**config.mk**
```make
export PLATFORM = ihp-sg13g2
export DESIGN_NAME = mem_arbiter
export DESIGN_NICKNAME = d
export VERILOG_FILES = /design/src/rtl/mem_arbiter.sv
export SDC_FILE = /design/constraint.sdc
export NUM_CORES = 1
export LEC_CHECK = 0
export ABC_AREA = 1
export BUFFER_PORTS_ARGS = -buffer_cell sg13g2_buf_4
export CORE_MARGIN = 24
export CORE_UTILIZATION = 50
export DETAILED_ROUTE_END_ITERATION = 16
export PLACE_DENSITY_LB_ADDON = 0.25
export SLEW_MARGIN = 15
export SYNTH_ARGS = -nofsm -noshare
export SYNTH_HDL_FRONTEND = slang
export SYNTH_SLANG_ARGS = --single-unit
```
**constraint.sdc**
```tcl
create_clock -name clk -period 1.7 [get_ports clk]
set_clock_uncertainty 0.05 [all_clocks]
set_input_delay 0.51 -clock clk [delete_from_list [all_inputs] [get_ports clk]]
set_output_delay 0.51 -clock clk [all_outputs]
set_load 0.02 [all_outputs]
```
**src/rtl/mem_arbiter.sv**
```systemverilog
// Shares one single-port memory between instruction fetch and M-stage data access; data wins ties, aborts after TIMEOUT cycles.
// Optional MEM_ARB_PERF_CNT_EN adds perf_conflict, a saturating count of IDLE cycles with both requesters eligible.
module mem_arbiter #(
    parameter int DW      = 32,
    parameter int TIMEOUT = 16
) (
    input  logic          clk,
    input  logic          rst,
    input  logic          if_req,
    input  logic [DW-1:0] if_addr,
    output logic [DW-1:0] if_rdata,
    output logic          if_ready,
    input  logic          dm_req,
    input  logic          dm_we,
    input  logic [DW-1:0] dm_addr,
    input  logic [DW-1:0] dm_wdata,
    output logic [DW-1:0] dm_rdata,
    output logic          dm_ready,
    output logic          mem_req,
    output logic          mem_we,
    output logic [DW-1:0] mem_addr,
    output logic [DW-1:0] mem_wdata,
    input  logic [DW-1:0] mem_rdata,
    input  logic          mem_ack,
    output logic          stall_if,
    output logic          stall_mem,
    output logic          bus_err
`ifdef MEM_ARB_PERF_CNT_EN
    ,
    output logic [31:0]   perf_conflict
`endif
);

    localparam int CW = ($clog2(TIMEOUT) > 5) ? $clog2(TIMEOUT) : 5;

    typedef enum logic [1:0] {S_IDLE, S_IF_WAIT, S_DM_WAIT} state_t;

    state_t        r_state;
    state_t        w_state_nxt;
    logic [CW-1:0] r_cnt;
    logic [CW-1:0] w_cnt_nxt;
    logic          r_mem_req,   w_mem_req_nxt;
    logic          r_mem_we,    w_mem_we_nxt;
    logic [DW-1:0] r_mem_addr,  w_mem_addr_nxt;
    logic [DW-1:0] r_mem_wdata, w_mem_wdata_nxt;
    logic          r_if_ready,  w_if_ready_nxt;
    logic          r_dm_ready,  w_dm_ready_nxt;
    logic          r_bus_err,   w_bus_err_nxt;
    logic [DW-1:0] r_if_rdata,  w_if_rdata_nxt;
    logic [DW-1:0] r_dm_rdata,  w_dm_rdata_nxt;

    logic w_if_elig;
    logic w_dm_elig;
    logic w_timeout;

    // A requester whose ready is pulsing this cycle is just being answered, not asking again.
    assign w_if_elig = if_req & ~r_if_ready;
    assign w_dm_elig = dm_req & ~r_dm_ready;
    assign w_timeout = (r_cnt == CW'(TIMEOUT - 1));

    always_ff @(posedge clk or negedge rst) begin
        if (!rst) begin
            r_state <= S_IDLE;
        end else begin
            r_state <= w_state_nxt;
        end
    end

    always_comb begin
        w_state_nxt = r_state;
        case (r_state)
            S_IDLE: begin
                if (w_dm_elig) begin
                    w_state_nxt = S_DM_WAIT;
                end else if (w_if_elig) begin
                    w_state_nxt = S_IF_WAIT;
                end
            end
            S_IF_WAIT, S_DM_WAIT: begin
                if (mem_ack || w_timeout) begin
                    w_state_nxt = S_IDLE;
                end
            end
            default: w_state_nxt = S_IDLE;
        endcase
    end

    always_comb begin
        w_cnt_nxt       = r_cnt;
        w_mem_req_nxt   = r_mem_req;
        w_mem_we_nxt    = r_mem_we;
        w_mem_addr_nxt  = r_mem_addr;
        w_mem_wdata_nxt = r_mem_wdata;
        w_if_ready_nxt  = 1'b0;
        w_dm_ready_nxt  = 1'b0;
        w_bus_err_nxt   = 1'b0;
        w_if_rdata_nxt  = r_if_rdata;
        w_dm_rdata_nxt  = r_dm_rdata;
        case (r_state)
            S_IDLE: begin
                if (w_dm_elig) begin
                    w_mem_req_nxt   = 1'b1;
                    w_mem_we_nxt    = dm_we;
                    w_mem_addr_nxt  = dm_addr;
                    w_mem_wdata_nxt = dm_wdata;
                    w_cnt_nxt       = '0;
                end else if (w_if_elig) begin
                    w_mem_req_nxt   = 1'b1;
                    w_mem_we_nxt    = 1'b0;
                    w_mem_addr_nxt  = if_addr;
                    w_mem_wdata_nxt = '0;
                    w_cnt_nxt       = '0;
                end
            end
            S_IF_WAIT, S_DM_WAIT: begin
                // Ack takes priority over a timeout landing in the same cycle.
                if (mem_ack || w_timeout) begin
                    w_mem_req_nxt = 1'b0;
                    w_mem_we_nxt  = 1'b0;
                    w_bus_err_nxt = ~mem_ack;
                    if (r_state == S_IF_WAIT) begin
                        w_if_ready_nxt = 1'b1;
                        w_if_rdata_nxt = mem_ack ? mem_rdata : '0;
                    end else begin
                        w_dm_ready_nxt = 1'b1;
                        w_dm_rdata_nxt = mem_ack ? mem_rdata : '0;
                    end
                end else begin
                    w_cnt_nxt = r_cnt + CW'(1);
                end
            end
            default: ;
        endcase
    end

    always_ff @(posedge clk or negedge rst) begin
        if (!rst) begin
            r_cnt       <= '0;
            r_mem_req   <= 1'b0;
            r_mem_we    <= 1'b0;
            r_mem_addr  <= '0;
            r_mem_wdata <= '0;
            r_if_ready  <= 1'b0;
            r_dm_ready  <= 1'b0;
            r_bus_err   <= 1'b0;
            r_if_rdata  <= '0;
            r_dm_rdata  <= '0;
        end else begin
            r_cnt       <= w_cnt_nxt;
            r_mem_req   <= w_mem_req_nxt;
            r_mem_we    <= w_mem_we_nxt;
            r_mem_addr  <= w_mem_addr_nxt;
            r_mem_wdata <= w_mem_wdata_nxt;
            r_if_ready  <= w_if_ready_nxt;
            r_dm_ready  <= w_dm_ready_nxt;
            r_bus_err   <= w_bus_err_nxt;
            r_if_rdata  <= w_if_rdata_nxt;
            r_dm_rdata  <= w_dm_rdata_nxt;
        end
    end

    assign mem_req   = r_mem_req;
    assign mem_we    = r_mem_we;
    assign mem_addr  = r_mem_addr;
    assign mem_wdata = r_mem_wdata;
    assign if_ready  = r_if_ready;
    assign dm_ready  = r_dm_ready;
    assign bus_err   = r_bus_err;
    assign if_rdata  = r_if_rdata;
    assign dm_rdata  = r_dm_rdata;
    assign stall_if  = if_req & ~r_if_ready;
    assign stall_mem = dm_req & ~r_dm_ready;

`ifdef MEM_ARB_PERF_CNT_EN
    logic [31:0] r_perf;

    always_ff @(posedge clk or negedge rst) begin
        if (!rst) begin
            r_perf <= '0;
        end else if ((r_state == S_IDLE) && w_if_elig && w_dm_elig && (r_perf != 32'hFFFF_FFFF)) begin
            r_perf <= r_perf + 32'd1;
        end
    end

    assign perf_conflict = r_perf;
`endif

endmodule

```
==> impl_summary.log <==
[metrics] run status: finished with violations
[metrics] violations in the final reports: max-fanout violations
[metrics] class of the most critical setup path: input port to output port
[metrics] Non-Filler Cell Area, Final: 17,430 µm²
[metrics] number of flip-flops and latches in the synthesized netlist: 140
[metrics] mean area per synthesized cell: ~17 µm²
[metrics] count of buffers inserted at the top-level ports: approximately 270
[metrics] number of library cell types mapped by synthesis: 17
[metrics] detailed-routing iteration count for the pre-antenna-repair pass: 5
[metrics] Layout Area Growth over Synthesis: 51.11%
[metrics] starting utilization of the core area: 0.5158
[metrics] standard cell area after detailed placement: between 15,000 and 20,000 µm²
[metrics] Worst-Skew Late Latency: around 360 ps
[metrics] worst slew pin tran: ~240 ps
[metrics] final estimated routing congestion in global placement: 0.6030
[metrics] die area: approximately 40,000 µm²
[metrics] maximum clock rate: 643.7 MHz
[metrics] fin nets: between 1k and 1.5k
[metrics] dominant cells by area after synthesis: sg13g2_dfrbpq_1 (59%), sg13g2_nand2_2 (12%), sg13g2_o21ai_1 (7.8%)
[metrics] Synthesized Nets: between 700 and 800
[metrics] Final ANT Viol Nets: 0
[metrics] reported max-cap violation count: 0
[metrics] drt initial violations: 313
[metrics] TritonCTS clock tree: built
[metrics] Final Routed Wirelength: roughly 31,000 µm
[metrics] count of final setup violators: 0
[metrics] DR vias: approximately 5.7k
[metrics] power density over the cells: 931.7 nW/µm²
[metrics] final slew viol count: 0
[metrics] ranking of synthesized cells by instance count: sg13g2_dfrbpq_1 (140), sg13g2_nand2_2 (122), sg13g2_o21ai_1 (99)
[metrics] global routing usage summed across all routing layers: 0.1035
[metrics] critical path data arrival time: a little under 1000 ps
[metrics] capturing element type of the critical path: output port
[metrics] Post-Syn Instances: between 600 and 700
[metrics] row count: 39
[metrics] number of antenna violations at the first check in global routing: 0
[metrics] post-CTS resize count: 0
[metrics] area of the core region: between 20,000 and 25,000 µm²
[metrics] Finished Core Util: 0.7795
[metrics] worst voltage drop across the vdd grid: between 10 and 15 mV
[metrics] Final period util: 0.9139
[metrics] count of endpoints failing hold in the final timing report: 0
[metrics] wire length per cell after detailed routing: ~30 µm
[metrics] minimum clock period after layout: about 1600 ps
[metrics] portion of synthesized cell area occupied by the leading cell type: 0.5946
[metrics] setup fix buffers added after clock tree synthesis: 0
[metrics] number of antenna repair diodes: 0
[metrics] max-slew headroom at the worst pin: 0.9031
[metrics] top-level I/O count: 269
[metrics] H-tree depth: 5
[metrics] dominant register cell in the synthesized netlist: sg13g2_dfrbpq_1
[metrics] GRT Residual Overflow: 0
[metrics] number of max-fanout violations in the final report: 1
[metrics] worst slack, placed: -119.9 ps
[metrics] post-detail-place hpwl: roughly 25,000 µm
[metrics] Remaining DRCs: 0
[metrics] Hold/Removal Path Class: flop to flop
[metrics] Critical Path RT: about 1100 ps
[metrics] maximum fanout along the worst path: 4
[metrics] clock buffers created by TritonCTS: 49
[metrics] RSZ-0062 raised after global routing: false
[metrics] worst-case clock buffer depth: 3
[metrics] Startpoint Class: input port
[metrics] number of clock sinks: 140
[metrics] Synth Cell Area: between 10,000 and 15,000 µm²
[metrics] Static Leak: 498.8 nW
[metrics] library cell used as clock root buffer: sg13g2_buf_8
[metrics] vertical die dimension: roughly 200 µm
[metrics] count leader, synth: sg13g2_dfrbpq_1
[metrics] fraction of layout cells with a size suffix above 1: 0.4433
[metrics] Post-CTS Hold Buffers: 0
[metrics] number of synthesis warnings: 1
[metrics] post-CTS clock slew at the launch and capture registers of the worst setup and hold paths: 30 ps
[metrics] cell taking the most area after synthesis: sg13g2_dfrbpq_1
[metrics] via count of the first global-routing pass: 6,169
[metrics] share of synthesized area occupied by flip-flops and latches: 0.5946
[metrics] average via count per standard cell: about 5.5
[metrics] final setup slack of the worst path: 146.4 ps
[metrics] wire length of the first global-routing pass: between 40,000 and 50,000 µm
[metrics] number of tap cells inserted: 0
[metrics] largest net degree at the start of global routing: 17
[metrics] die span in x: 199.9 µm
[metrics] flop2flop setup slack: approximately 300 ps
[final cells by class]
cell class                      instances  area [µm²]
Fill cell                             858        4932
Sequential cell                       140        6858
Inverter                               41       223.2
Timing Repair Buffer                  372        4770
Multi-Input combinational cell        435        4008
Clock buffer                           49        1504
Clock inverter                         12       65.32
[state kept, by name, summed over array words and instances (netlist names)]
| name | cells |
|---|---|
| bus_err | 1 |
| dm_rdata | 32 |
| dm_ready | 1 |
| if_rdata | 32 |
| if_ready | 1 |
| mem_addr | 32 |
| mem_req | 1 |
| mem_wdata | 32 |
| mem_we | 1 |
| r_cnt | 5 |
| r_state | 2 |
[worst max-delay path, stage by stage]
cell            delay (ps)
sg13g2_buf_4            60
sg13g2_nor2b_1         230
sg13g2_buf_4           190
[through the flow]
stage	hold WS, ps	TNS [ps]	total power, mW	instances
3_5_place_dp	217.0	-604.0	12.27	988
2_1_floorplan	199.0	0	9.501	660
5_1_grt	232.4	0	16.95	1049
4_1_cts	225.0	0	16.32	1049
3_3_place_gp	207.4	0	12.08	986
6_report	221.6	0	16.24	1049
[power by group]
group          internal (mW)  switching, mW
Clock                   2.81           1.19
Sequential              6.50          0.648
Combinational           2.35           2.75
Total                   11.7           4.59
[kinds of logic (layout without fill, tap and decap cells)]
group / after synthesis / in the layout / synth area share
simple gates: 329 / 329 / 0.2636
flops: 140 / 140 / 0.5946
compound gates: 105 / 105 / 0.08259
buf+inv: 85 / 474 / 0.05789
xor+xnor: 1 / 1 / 0.001258
[worst paths after layout]
check,start,end,depth (start not counted)
setup / recovery,dm_req,stall_mem,3
hold / removal,r_cnt[4],r_cnt[4],2
setup reg to reg,dm_ready,mem_addr[27],8
hold reg to reg,r_cnt[4],r_cnt[4],2
max in group asynchronous,rst,mem_wdata[13],4
min in group asynchronous,rst,mem_wdata[4],1
[cell usage in the layout (no fill, tap or decap), drive strengths merged]
cell type  synthesis  layout
nor2               7       7
dfrbpq           140     140
buf               44     421
a21oi              6       6
xnor2              1       1
nand2            213     213
o21ai             99      99
nand4              1       1
nand2b            34      34
nor2b              5       5
nand3             69      69
inv               41      53
[per-layer routing]
| metal | wire length [µm] | part of all wire | track usage | up-vias |
|---|---|---|---|---|
| Metal1 | - | - | - | 3013 |
| Metal3 | 14710 | 0.47 | 0.1704 | 74 |
| Metal4 | 408 | 0.013 | 0 | 2 |
| Metal2 | 16220 | 0.52 | 0.2522 | 2659 |
| Metal5 | 4 | 0.00013 | 0 | - |
(Power assumes the default switching activity.)
